File: src/rtl/fifo_read_serializer.sv
// fifo_read_serializer
//
// Read-side stage placed directly after a synchronous FIFO that has a 1-cycle
// read latency. It pops wide FIFO words, keeps one word being serialized plus
// one prefetched word, and sends each word out as RATIO narrower beats on a
// valid/ready stream, lowest slice first. Because of the prefetch slot,
// back-to-back words stream with no idle cycles between them.
//
// Parameters
//   IN_WIDTH   FIFO word width (an integer multiple of OUT_WIDTH)
//   OUT_WIDTH  output beat width (IN_WIDTH/OUT_WIDTH must be >= 2)
//   CNT_WIDTH  width of the wrapping completed-word counter
//
// Ports
//   clk_i         clock; all state changes on the rising edge
//   rst_i         synchronous active-high reset
//   fifo_data_i   FIFO read data, valid in the cycle after a pop
//   fifo_empty_i  FIFO empty flag
//   fifo_rd_en_o  FIFO pop request
//   m_data_o      current output beat
//   m_valid_o     beat valid
//   m_ready_i     downstream ready
//   m_last_o      final beat of the current word
//   word_count_o  number of fully emitted words (wraps)
module fifo_read_serializer #(
  parameter int IN_WIDTH  = 64,
  parameter int OUT_WIDTH = 16,
  parameter int CNT_WIDTH = 16
) (
  input  logic                 clk_i,
  input  logic                 rst_i,
  input  logic [IN_WIDTH-1:0]  fifo_data_i,
  input  logic                 fifo_empty_i,
  output logic                 fifo_rd_en_o,
  output logic [OUT_WIDTH-1:0] m_data_o,
  output logic                 m_valid_o,
  input  logic                 m_ready_i,
  output logic                 m_last_o,
  output logic [CNT_WIDTH-1:0] word_count_o
);

  localparam int RATIO = IN_WIDTH / OUT_WIDTH;
  localparam int IDX_W = (RATIO > 1) ? $clog2(RATIO) : 1;
  localparam logic [IDX_W-1:0] LAST_IDX = IDX_W'(RATIO - 1);

  logic [IN_WIDTH-1:0]  cur_word;
  logic [IN_WIDTH-1:0]  next_word;
  logic                 cur_valid;
  logic                 next_valid;
  logic                 rd_pending;
  logic [IDX_W-1:0]     beat_idx;
  logic [CNT_WIDTH-1:0] word_count;

  logic [1:0]           occupancy;
  logic                 beat_fire;
  logic                 release_cur;
  logic [RATIO-1:0][OUT_WIDTH-1:0] cur_slices;

  // Occupancy counts every word we own or have already asked for: the word
  // being serialized, the prefetched word, and a read whose data arrives this
  // cycle. Popping only below two guarantees an arriving word always has a
  // free slot, and reset blocks pops so nothing new is requested during it.
  always_comb begin
    occupancy    = {1'b0, cur_valid} + {1'b0, next_valid} + {1'b0, rd_pending};
    fifo_rd_en_o = !rst_i && !fifo_empty_i && (occupancy < 2'd2);
  end

  // The output is a pure view of the current word. Reshaping the word into a
  // packed array of beats lets beat_idx select the slice directly, lowest
  // slice first. release_cur marks the acceptance of the final beat.
  always_comb begin
    cur_slices  = cur_word;
    m_data_o    = cur_slices[beat_idx];
    m_valid_o   = cur_valid;
    m_last_o    = cur_valid && (beat_idx == LAST_IDX);
    beat_fire   = cur_valid && m_ready_i;
    release_cur = beat_fire && (beat_idx == LAST_IDX);
  end

  assign word_count_o = word_count;

  // Slot management. A word arriving from the FIFO lands in cur when cur is
  // free (or is being released with nothing prefetched), otherwise in next.
  // When cur is released the prefetched word moves up, and an arriving word
  // refills whichever slot becomes free, so a word is never dropped or
  // reordered. A read in flight during reset is simply not captured.
  always_ff @(posedge clk_i) begin
    if (rst_i) begin
      cur_word   <= '0;
      next_word  <= '0;
      cur_valid  <= 1'b0;
      next_valid <= 1'b0;
      rd_pending <= 1'b0;
      beat_idx   <= '0;
      word_count <= '0;
    end else begin
      rd_pending <= fifo_rd_en_o;

      if (beat_fire) begin
        beat_idx <= release_cur ? '0 : beat_idx + IDX_W'(1);
      end

      if (release_cur) begin
        word_count <= word_count + CNT_WIDTH'(1);
      end

      if (release_cur) begin
        if (next_valid) begin
          cur_word <= next_word;
          if (rd_pending) begin
            next_word <= fifo_data_i;
          end else begin
            next_valid <= 1'b0;
          end
        end else if (rd_pending) begin
          cur_word <= fifo_data_i;
        end else begin
          cur_valid <= 1'b0;
        end
      end else if (rd_pending) begin
        if (!cur_valid && !next_valid) begin
          cur_word  <= fifo_data_i;
          cur_valid <= 1'b1;
        end else begin
          next_word  <= fifo_data_i;
          next_valid <= 1'b1;
        end
      end
    end
  end

endmodule

File: config.mk
export PLATFORM = asap7
export DESIGN_NAME = fifo_read_serializer
export DESIGN_NICKNAME = d
export VERILOG_FILES = /design/src/rtl/fifo_read_serializer.sv
export SDC_FILE = /design/constraint.sdc
export NUM_CORES = 1
export LEC_CHECK = 0
export BUFFER_PORTS_ARGS = -buffer_cell BUFx2_ASAP7_75t_R
export CAP_MARGIN = 20
export CORE_ASPECT_RATIO = 1.2
export CORE_MARGIN = 0.75
export CORE_UTILIZATION = 48
export CORNER = TC
export CTS_BUF_LIST = BUFx4_ASAP7_75t_R BUFx8_ASAP7_75t_R
export DETAILED_ROUTE_END_ITERATION = 7
export PLACE_DENSITY_LB_ADDON = 0.25
export SYNTH_ARGS = -nofsm -noshare
export SYNTH_HDL_FRONTEND = slang
export SYNTH_SLANG_ARGS = --single-unit
File: constraint.sdc
# times in ps, capacitances in fF
create_clock -name clk_i -period 505 [get_ports clk_i]
set_input_delay 50.5 -clock clk_i [delete_from_list [all_inputs] [get_ports clk_i]]
set_output_delay 50.5 -clock clk_i [all_outputs]
set_load 2 [all_outputs]
* Word-level counts from Yosys, hierarchy flattened
Cells that the tools add are included.
Storage, ports and cells: bits in registers 149, latch bits 0, memory bits (writable) 0, bits in read-only memories 0, bits of input ports 68, output and inout port bits 35, logic and storage cells 57, memories kept 0
Cells by class: add/subtract/negate cells 4, multiply operators 0, div/mod/pow operators 0, order comparisons 2, eq/ne operators 5, shift-type cells 0, muxes and demuxes 22, bitwise operators 0, reduce and logical (&&, ||, !) cells 17
Operators by type and width (number):
- 64-bit two-way mux | 9
- 16-bit binary-select mux with 2-bit select | 1
- 16-bit by 1-bit adder with 16-bit output (second input constant) | 1
- 16-bit two-way mux | 1
- 1-bit two-way mux | 10
- 2-bit != test (second input constant) | 4
- 1-bit logical AND | 6
- 3-bit AND reduction | 2
- 2-bit nonzero test | 3
- 1-bit logical NOT | 4
- 4-bit AND reduction | 1
- 2-bit by 3-bit < comparator with 1-bit output (second input constant) | 1
- 1-bit by 1-bit adder with 2-bit output | 1
- 2-bit by 1-bit adder with 2-bit output | 1
- 2-bit by 1-bit adder with 2-bit output (second input constant) | 1
- 2-bit == test (second input constant) | 1
- 2-bit < comparator (second input constant) | 1
- 2-bit two-way mux | 1
- 2-bit AND reduction | 1

* Logic depth before layout (Yosys ltp)
Gate-level depths: netlist of the first run.
depth after elaboration 5, depth in mapped cells 7, mapped depth without buffers 4

* Least setup slack after synthesis of the first run
No wires, ideal clock.
path kind reg2reg, start reg beat_idx[0], end reg word_count[14], in the netlist word_count_o[14], library setup time 20.6 ps, data arrival time 242.9 ps, required time 484.4 ps, setup slack 241.5 ps, stages on the path, launching flop included 7, path buffers 2, clock period less this slack 263.5 ps, cells stage by stage DFFHQNx1 > BUFx6f > OR2x2 > OR5x1 > BUFx3 > OR5x1 > OAI21x1
Between the ends: word-level cells in the longest chain between the ends 2
Ends and longest elaborated chain:
- from (decl) | RTL line 51 | logic [IDX_W-1:0] beat_idx;
- from (signal assigned) | RTL line 100 | beat_idx <= release_cur ? '0 : beat_idx + IDX_W'(1);
- 2-bit == test | RTL line 77 | release_cur = beat_fire && (beat_idx == LAST_IDX);
- 1-bit logical AND | RTL line 77
- to (signal assigned) | RTL line 104 | word_count <= word_count + CNT_WIDTH'(1);
- to (decl) | RTL line 52 | logic [CNT_WIDTH-1:0] word_count;
Every way passes these cells. A chain may end at the register's enable or synchronous reset.

* Worst setup path in the final report of the first run
start reg next_valid, end out fifo_rd_en_o
Between the ends: word-level cells in the longest chain between the ends 4
Ends and longest elaborated chain:
- from (decl) | RTL line 49 | logic next_valid;
- from (signal assigned) | RTL line 92 | next_valid <= 1'b0;
- from (signal assigned) | RTL line 113 | next_valid <= 1'b0;
- from (signal assigned) | RTL line 126 | next_valid <= 1'b1;
- 1-bit by 1-bit adder with 2-bit output | RTL line 64 | occupancy = {1'b0, cur_valid} + {1'b0, next_valid} + {1'b0, rd_pending};
- 2-bit by 1-bit adder with 2-bit output | RTL line 64
- 2-bit < comparator | RTL line 65 | fifo_rd_en_o = !rst_i && !fifo_empty_i && (occupancy < 2'd2);
- 1-bit logical AND | RTL line 65
- to (decl) | RTL line 34 | output logic fifo_rd_en_o,
Every way passes these cells.

==> run_results.csv, run 1 <==
group,metric,value,unit
outcome,status,"finished, final reports clean",
worst_setup_path,r2r_end,"next_word[5]",
finish,area_growth,12.0,%
finish,final_cell_mix,"BUFx2, DFFHQNx1, INVx1, NOR2x1, OR5x1",
sta,rsz0062_at_grt,"no",
clocking,cts_buffers,17,
detailed_routing,routedWlPerCell,2.29,um
logic_synthesis,synth_cell_types,30,
logic_synthesis,syn_nets,917,
finish,final_core_utilization,54.2,%
finish,layout.nets,1026,
detailed_routing,antenna_left,0,
floorplan,initial_core_util,48.3,%
sta,fin_crit,416,ps
clocking,root_buffer,"BUFx4",
logic_synthesis,yosys_warnings,1,
sta,slew_headroom,41.9,%
floorplan,coreArea,242,um2
detailed_routing,route.vias.total,8480,
detailed_routing,routed_wl,2520,um
worst_setup_path,worstReg2RegStart,"m_valid_o",
worst_setup_path,setup.worst_path.start,"next_valid",
detailed_routing,first_iter_violations,216,
logic_synthesis,yosys-top-cells-area,"DFFHQNx1, AOI221x1, OAI22x1, OR5x1, NOR2x1",
sta,fin_tns_setup,0,ps
global_route,track_usage,10.4,%
worst_setup_path,endpoint,"fifo_rd_en_o",
logic_synthesis,synth-seq-cells,149,
clocking,cts_resized,0,
floorplan,fp.dieW,15.7,um
finish,final_layout_size_suffix_gt1_share,35.2,%
global_route,grt_max_degree,75,
logic_synthesis,syn_inst,849,
place,dp_hpwl,1620,um
worst_setup_path,critPathMaxFanout,38,
clocking,htree_levels,4,
detailed_routing,dr_wl_m4,200,um
finish,final_common_cell,"BUFx2",
logic_synthesis,yosysTopAreaCell,"DFFHQNx1",
detailed_routing,wl_m2,1020,um
floorplan,die_area,293,um2
global_route,grt_pass1_vias,7892,
worst_setup_path,worst-r2r-cell-count,4,
logic_synthesis,netlist_area,117,um2
detailed_routing,firstDrtPassIters,4,
clocking,clkLatencyLatePin,83,ps
worst_setup_path,critical_path_arrival,366,ps
floorplan,die_h,18.6,um
detailed_routing,routed-wl-m3,1260,um
detailed_routing,routed_via_density,7.73,
global_route,grt_pass1_wl,3950,um
floorplan,std_cell_rows,63,
logic_synthesis,yosysTopAreaCellShare,37.2,%
sta,fin_crit_sh,82.5,%
sta,clock-skew-final,6.62,ps
finish,nFillCells,1298,
worst_hold_path,min_path_type,"input port to flop",
place,port_buffers,102,
worst_setup_path,path_class,"flop to output port",
worst_setup_path,crit_path_start_kind,"flop",
sta,finalSetupViolCount,0,
clocking,clockBufferDepth,2,
pwr,ir_worst_vdd,2.03,mV
clocking,path_clk_slew,18,ps
clocking,cts_tree,"done",
flow_run,cap_violations,0,
pwr,powerDensity,6040,nW/um2
sta,worst_pin_slew,186,ps
pwr,leakage,106,nW
global_route,overflow,0,
worst_setup_path,end_kind,"output port",
sta,slew_viol_final,0,
floorplan,ios,103,
sta,hold_viol,0,
logic_synthesis,yosysSeqAreaShare,37.2,%
clocking,cts.sinks,149,
worst_setup_path,ff2ff_setup_slack,120,ps
detailed_routing,drcViolationCount,0,
sta,fmax,2.40,GHz
finish,antenna_cells_inserted,0,
place,routabilityCongestion,0.563,
worst_setup_path,cp_data_required_time,455,ps
logic_synthesis,avgSynthCellArea,0.138,um2
## worst max-delay path, stage by stage (launching register included)
cell	delay, ps
DFFHQNx2	107
BUFx3	66
MAJx2	46
AND3x1	25
BUFx2	21
## synth_stat cells (all sizes together)
cell type,instances
OAI21,20
INV,105
AO32,1
OA21,64
AND2,6
MAJ,1
NAND3,1
AOI21,2
OR4,11
OR2,21
OR5,69
OR3,7
DFFHQN,149
OAI22,64
AND5,7
AND4,2
OA211,16
NOR2,80
AO31,4
NAND2,19
AND3,11
AOI221,64
BUF,94
AO21,28
XNOR2,3
## cell type report
type,count,area [um2],share of cell area (%)
Clock buffer,18,3.00,2.30
Clock inverter,14,1.47,1.13
Inverter,105,4.64,3.54
Multi-Input combinational cell,501,60.5,46.2
Sequential cell,149,43.5,33.3
Tap cell,126,3.67,2.81
Timing Repair Buffer,184,14.0,10.7
## what timing repair did
| action | in CTS | in global routing |
|---|---|---|
| setup buffers | 0 | 0 |
| hold buffers | 64 | 0 |
| hold endpoints to repair | 64 | 0 |
## per-stage QoR
step	worst slack [ps]	hold WS, ps	area (um2)	instances	power [W]
after floorplan	241	49.9	117	849	0.000502
after global placement	144	51.4	122	1001	0.000519
after detailed placement	140	51.2	122	1001	0.000520
after CTS	91.8	1.23	131	1097	0.000792
after global routing	74.5	0.0840	131	1097	0.000808
final	88.6	3.65	131	1097	0.000790
## registers in the layout, indices dropped and copies added (netlist names)
register and count:
cur_slices 64, next_word 64, word_count_o 16, beat_idx 2
m_valid_o 1, next_valid 1, rd_pending 1
## per-layer routing
metal | track usage [%] | share of wire [%]
M3 | 20.8 | 50
M4 | 2.52 | 8.0
M5 | 2.03 | 1.6
M2 | 25.4 | 41
M6 | 0 | 0
M7 | 0 | 0
## power by group
part           internal, W  switching [W]
sequential        0.000378      0.0000177
clock             0.000128       0.000147
combinational    0.0000491      0.0000705
## logic make-up after synthesis
group / Yosys count / synth area share (%)
AO/OA/AOI/OAI: 263 / 31.6
XOR/XNOR: 3 / 0.412
adder cells (fa/ha/maj): 1 / 0.112
buffers and inverters: 199 / 11.0
flip-flops: 149 / 37.2
AND/OR/NAND/NOR: 234 / 19.7
## worst min path at each step
| stage | start | end | slack [ps] | depth (start not counted) |
|---|---|---|---|---|
| CTS | fifo_data_i[61] | next_word[61] | 1 | 3 |
| global placement | cur_slices[17] | cur_slices[17] | 51 | 1 |
| floorplan | cur_slices[16] | cur_slices[16] | 50 | 1 |
| detailed placement | cur_slices[18] | cur_slices[18] | 51 | 1 |
| global route | fifo_data_i[61] | next_word[61] | 0.08 | 3 |
| finish | fifo_data_i[61] | next_word[61] | 4 | 3 |
(Power assumes the default switching activity.)
==> inputs of run 2 (changes only) <==
Clock period 505 ps to 435 ps, I/O delays scaled along.
==> run 2 against run 1 <==
Net effect: final cell count rose by 0.36%; power rose by 15%; flip-flop and latch count did not move; final area barely moved; count of clock-buffer cells in the layout rose by 2; non-clock buffer count rose by 6; critical path depth rose by 1; core utilization barely moved; sequential power rose by 16%; clock power rose by 11%; clock skew fell by 0.53 ps; global-route usage rose by 0.26 points.
==> run_results.csv, run 2 (synthesis gave the netlist of run 1 again) <==
group,metric,value,unit
worst_setup_path,end_kind,"output port",
finish,nFillCells,1327,
pwr,powerDensity,6920,nW/um2
clocking,cts.sinks,149,
floorplan,initial_core_util,48.3,%
worst_setup_path,worstReg2RegStart,"beat_idx[0]",
worst_setup_path,path_cells,"BUFx3, INVx1, OA211x2, AO21x1, BUFx2",
sta,clock-skew-final,6.09,ps
floorplan,die_h,18.6,um
global_route,grt_pass1_vias,8015,
worst_setup_path,timing.critical_path.slowest_stage_cell,"DFFHQNx1",
sta,worst_pin_slew,161,ps
worst_setup_path,worst-r2r-cell-count,5,
sta,fin_tns_setup,0,ps
clocking,cts_tree,"done",
detailed_routing,routed_wl,2550,um
finish,final_common_cell,"BUFx2",
global_route,overflow,0,
global_route,grt_max_degree,75,
outcome,status,"finished, final reports clean",
sta,fin_crit,405,ps
worst_setup_path,cp_data_required_time,392,ps
detailed_routing,routedWlPerCell,2.31,um
detailed_routing,antenna_left,0,
finish,final_cells,1101,
worst_setup_path,path_class,"flop to output port",
floorplan,ios,103,
detailed_routing,first_iter_violations,177,
finish,final_cell_mix,"BUFx2, DFFHQNx1, INVx1, NOR2x1, OR5x1",
worst_setup_path,crit_path_start_kind,"flop",
pwr,leakage,106,nW
global_route,track_usage,10.7,%
worst_hold_path,min_from,"fifo_data_i[46]",
finish,antenna_cells_inserted,0,
worst_setup_path,setup.worst_path.start,"beat_idx[1]",
clocking,path_clk_slew,19,ps
clocking,post-cts-setup-buffers,0,
finish,layout.nets,1032,
sta,fin_crit_sh,93.1,%
worst_setup_path,cp_num_buf_inv,3,
floorplan,coreArea,242,um2
finish,final_layout_size_suffix_gt1_share,35.5,%
detailed_routing,route.vias.total,8494,
finish,area_growth,12.0,%
sta,finalSetupViolCount,0,
clocking,root_buffer,"BUFx4",
global_route,grt_pass1_wl,4010,um
floorplan,fp.dieW,15.7,um
clocking,clockBufferDepth,2,
worst_setup_path,critical_path_arrival,361,ps
place,dp_hpwl,1630,um
place,port_buffers,102,
worst_hold_path,min_path_type,"input port to flop",
worst_hold_path,holdPathStages,4,
place,dp.cells,1004,
clocking,cts_buffers,17,
sta,slew_headroom,49.6,%
worst_setup_path,critical_path_depth,5,
floorplan,die_area,293,um2
pwr,ir_worst_vdd,2.58,mV
floorplan,std_cell_rows,63,
flow_run,cap_violations,0,
worst_setup_path,critPathMaxFanout,16,
sta,hold_viol,0,
worst_setup_path,max_stage_delay,78,ps
place,routabilityCongestion,0.562,
detailed_routing,routed_via_density,7.71,
clocking,htree_levels,4,
finish,final_core_utilization,54.1,%
sta,rsz0062_at_grt,"no",
detailed_routing,firstDrtPassIters,4,
sta,slew_viol_final,0,
worst_setup_path,cp_top_family,"buffers and inverters",
detailed_routing,drcViolationCount,0,
sta,fmax,2.47,GHz
clocking,clkLatencyLatePin,81,ps
run 2: tightest hold or removal path: cells and delay by family:
family | cells | cell delay (ps)
AND/OR/NAND/NOR | 1 | 9
AO/OA/AOI/OAI | 1 | 14
buffers and inverters | 2 | 33
run 2: layer usage:
layer	GRT usage (%)	part of all wire (%)	vias up	routed length (um)
M5	2.41	2.0	0	50
M3	21.7	50	440	1280
M1	-	-	3338	-
M7	0	0	-	0
M4	2.18	7.7	73	196
M6	0	0	0	0
M2	25.7	40	4643	1020
run 2: cell type report:
type                    instances  area, um2  area share, %
well taps                     126       3.67           2.81
clock buffers                  20       3.35           2.56
repair buffers                190       14.4           11.0
multi-input cells             501       60.5           46.2
inverters                     105       4.64           3.55
flip-flops and latches        149       43.5           33.3
clock inverters                10      0.700          0.535
run 2: timing repair:
action                                 CTS  global route
gates resized for setup                  0             0
hold buffers                            67             0
endpoints found under the hold margin   69             0
run 2: per-stage QoR:
step | total power (W) | hold WS [ps] | area, um2 | setup WS [ps]
6_report | 0.000905 | 7.04 | 131 | 30.0
5_1_grt | 0.000928 | 3.00 | 131 | 11.9
4_1_cts | 0.000909 | 4.73 | 131 | 28.6
3_5_place_dp | 0.000604 | 51.6 | 122 | 98.0
3_3_place_gp | 0.000603 | 51.2 | 122 | 101
2_1_floorplan | 0.000582 | 49.9 | 117 | 171
run 2: power breakdown:
group / total [W] / internal (W) / switching (W)
Combinational: 0.000142 / 0.0000575 / 0.0000845
Sequential: 0.000458 / 0.000440 / 0.0000185
Clock: 0.000305 / 0.000155 / 0.000150
run 2: path summary, 6_finish.rpt:
path	endpoint	slack, ps
setup / recovery	m_data_o[0]	30
setup reg to reg	next_word[2]	83
hold reg to reg	cur_slices[20]	52
hold / removal	next_word[46]	7
==> inputs of run 3 (changes only) <==
Settings changed: REMOVE_ABC_BUFFERS from default to 1.
==> run 3 against run 2 <==
Net effect: routed wire length is 2.8% lower; flip-flop and latch count unchanged; final cell count increased by 0.18%; worst hold slack better by 1.0 ps; sequential power about the same; sequential share of layout area decreased by 0.16 points; critical path depth did not move; count of clock-buffer cells in the layout did not move; first-iteration DRC count down 10%; clock power increased by 4%; fmax fell by 0.34%.
==> run_results.csv, run 3 (synthesis gave the netlist of run 1 again) <==
group,metric,value,unit
detailed_routing,routed_via_density,7.75,
clocking,post-cts-setup-buffers,0,
global_route,overflow,0,
worst_setup_path,path_class,"flop to output port",
worst_setup_path,worst-r2r-cell-count,5,
worst_setup_path,cp_data_required_time,392,ps
finish,final_common_cell,"BUFx2",
place,pre_cts_ws,88.1,ps
clocking,clockBufferDepth,2,
floorplan,initial_core_util,48.3,%
floorplan,ios,103,
detailed_routing,antenna_left,0,
worst_setup_path,max_stage_delay,81,ps
place,routabilityCongestion,0.550,
finish,antenna_cells_inserted,0,
global_route,track_usage,10.4,%
pwr,leakage,107,nW
worst_setup_path,end_kind,"output port",
global_route,grt_pass1_wl,3930,um
detailed_routing,drcViolationCount,0,
place,dp_hpwl,1490,um
finish,final_cells,1103,
worst_setup_path,worstReg2RegStart,"beat_idx[1]",
detailed_routing,firstDrtPassIters,4,
clocking,root_buffer,"BUFx4",
place,port_buffers,102,
global_route,grt_pass1_vias,8130,
finish,final_layout_size_suffix_gt1_share,35.7,%
sta,slew_viol_final,0,
worst_hold_path,holdPathStages,4,
sta,fmax,2.46,GHz
pwr,p_switching,0.000262,W
worst_hold_path,min_from,"fifo_data_i[28]",
pwr,p_sw_share,28.7,%
pwr,total_power,0.000914,W
floorplan,std_cell_rows,63,
sta,worst_pin_slew,152,ps
outcome,status,"finished, final reports clean",
worst_setup_path,critical_path_arrival,363,ps
global_route,grt_max_degree,75,
detailed_routing,routed_wl,2470,um
sta,slew_headroom,52.4,%
clocking,clkLatencyLatePin,79,ps
worst_setup_path,critPathMaxFanout,16,
floorplan,coreArea,242,um2
finish,final_cell_mix,"BUFx2, DFFHQNx1, INVx1, NOR2x1, OR5x1",
worst_setup_path,ff2ff_setup_slack,75,ps
sta,layout_setup_ws,28.6,ps
pwr,power_frac_comb,15.5,%
worst_setup_path,critical_path_depth,5,
floorplan,die_area,293,um2
finish,nFillCells,1265,
clocking,cts_buffers,17,
sta,fin_crit_sh,93.4,%
worst_setup_path,r2r_end,"next_word[4]",
pwr,p_int,0.000652,W
clocking,cts.sinks,149,
finish,layout.nets,1032,
worst_setup_path,path_cells,"BUFx6f, INVx1, OA211x2, AO21x1, BUFx2",
clocking,path_clk_slew,19,ps
detailed_routing,route.vias.total,8547,
finish,area_growth,12.5,%
flow_run,cap_violations,0,
detailed_routing,first_iter_violations,159,
sta,hold_viol,0,
floorplan,die_h,18.6,um
worst_hold_path,min_path_type,"input port to flop",
worst_setup_path,timing.critical_path.slowest_stage_cell,"DFFHQNx2",
pwr,seq_power_share,50.0,%
worst_setup_path,crit_path_start_kind,"flop",
sta,hold_ws,8.07,ps
sta,finalSetupViolCount,0,
clocking,htree_levels,4,
sta,rsz0062_at_grt,"no",
sta,clock-skew-final,5.07,ps
worst_hold_path,hold_end,"next_word[28]",
sta,fin_crit,406,ps
pwr,ir_worst_vdd,2.34,mV
worst_setup_path,cp_top_family,"buffers and inverters",
detailed_routing,routedWlPerCell,2.24,um
clocking,cts_tree,"done",
pwr,powerDensity,6960,nW/um2
place,dp.cells,1005,
worst_setup_path,cp_num_buf_inv,3,
finish,final_core_utilization,54.4,%
floorplan,fp.dieW,15.7,um
pwr,power.share.clock,34.5,%
## run 3: repair_timing
item / in CTS / in global routing
resized for setup: 0 / 1
endpoints found under the setup margin: 0 / 4
hold buffers: 66 / 0
hold endpoints to repair: 65 / 0
## run 3: how the worst max path moves through the flow
| stage | from | to | slack, ps |
|---|---|---|---|
| after floorplan | rd_pending | cur_slices[0] | -327 |
| after global placement | beat_idx[1] | next_word[4] | 94 |
| after detailed placement | beat_idx[1] | next_word[6] | 88 |
| after CTS | beat_idx[1] | m_data_o[9] | 15 |
| after global routing | beat_idx[1] | m_data_o[9] | 15 |
| final | beat_idx[1] | m_data_o[5] | 29 |
## run 3: area by class of cell
| cell class | instances | area, um2 | area share, % |
|---|---|---|---|
| Multi-Input combinational cell | 501 | 60.5 | 46.0 |
| Timing Repair Buffer | 190 | 14.7 | 11.1 |
| Sequential cell | 149 | 43.5 | 33.1 |
| Clock buffer | 20 | 3.28 | 2.50 |
| Clock inverter | 12 | 1.17 | 0.888 |
| Tap cell | 126 | 3.67 | 2.80 |
| Inverter | 105 | 4.64 | 3.53 |
## run 3: worst min-delay path, delay by kind of cell
| kind | cells | cell delay (ps) |
|---|---|---|
| and+or+nand+nor | 1 | 9 |
| AOI/OAI and AO/OA | 1 | 14 |
| buffers and inverters | 2 | 33 |
## run 3: power groups by stage
stage / Combinational (W) / Clock (W) / Sequential (W)
6_report: 0.000141 / 0.000316 / 0.000457
3_5_place_dp: 0.000132 / 0 / 0.000471
3_3_place_gp: 0.000131 / 0 / 0.000471
5_1_grt: 0.000149 / 0.000330 / 0.000458
4_1_cts: 0.000142 / 0.000318 / 0.000457
2_1_floorplan: 0.0000868 / 0 / 0.000479
## run 3: layer usage
metal  up-vias  GRT usage [%]  wire length [um]
M1        3340              -                 -
M2        4625           23.3               959
M3         505           21.9              1260
M4          77           2.62               200
M5           0           2.65                58
M6           0              0                 0
M7           -              0                 0
## run 3: through the flow
step	TNS [ps]	area [um2]
global route	0	131
global placement	0	122
detailed placement	0	122
finish	0	131
CTS	0	131
floorplan	-36971	109
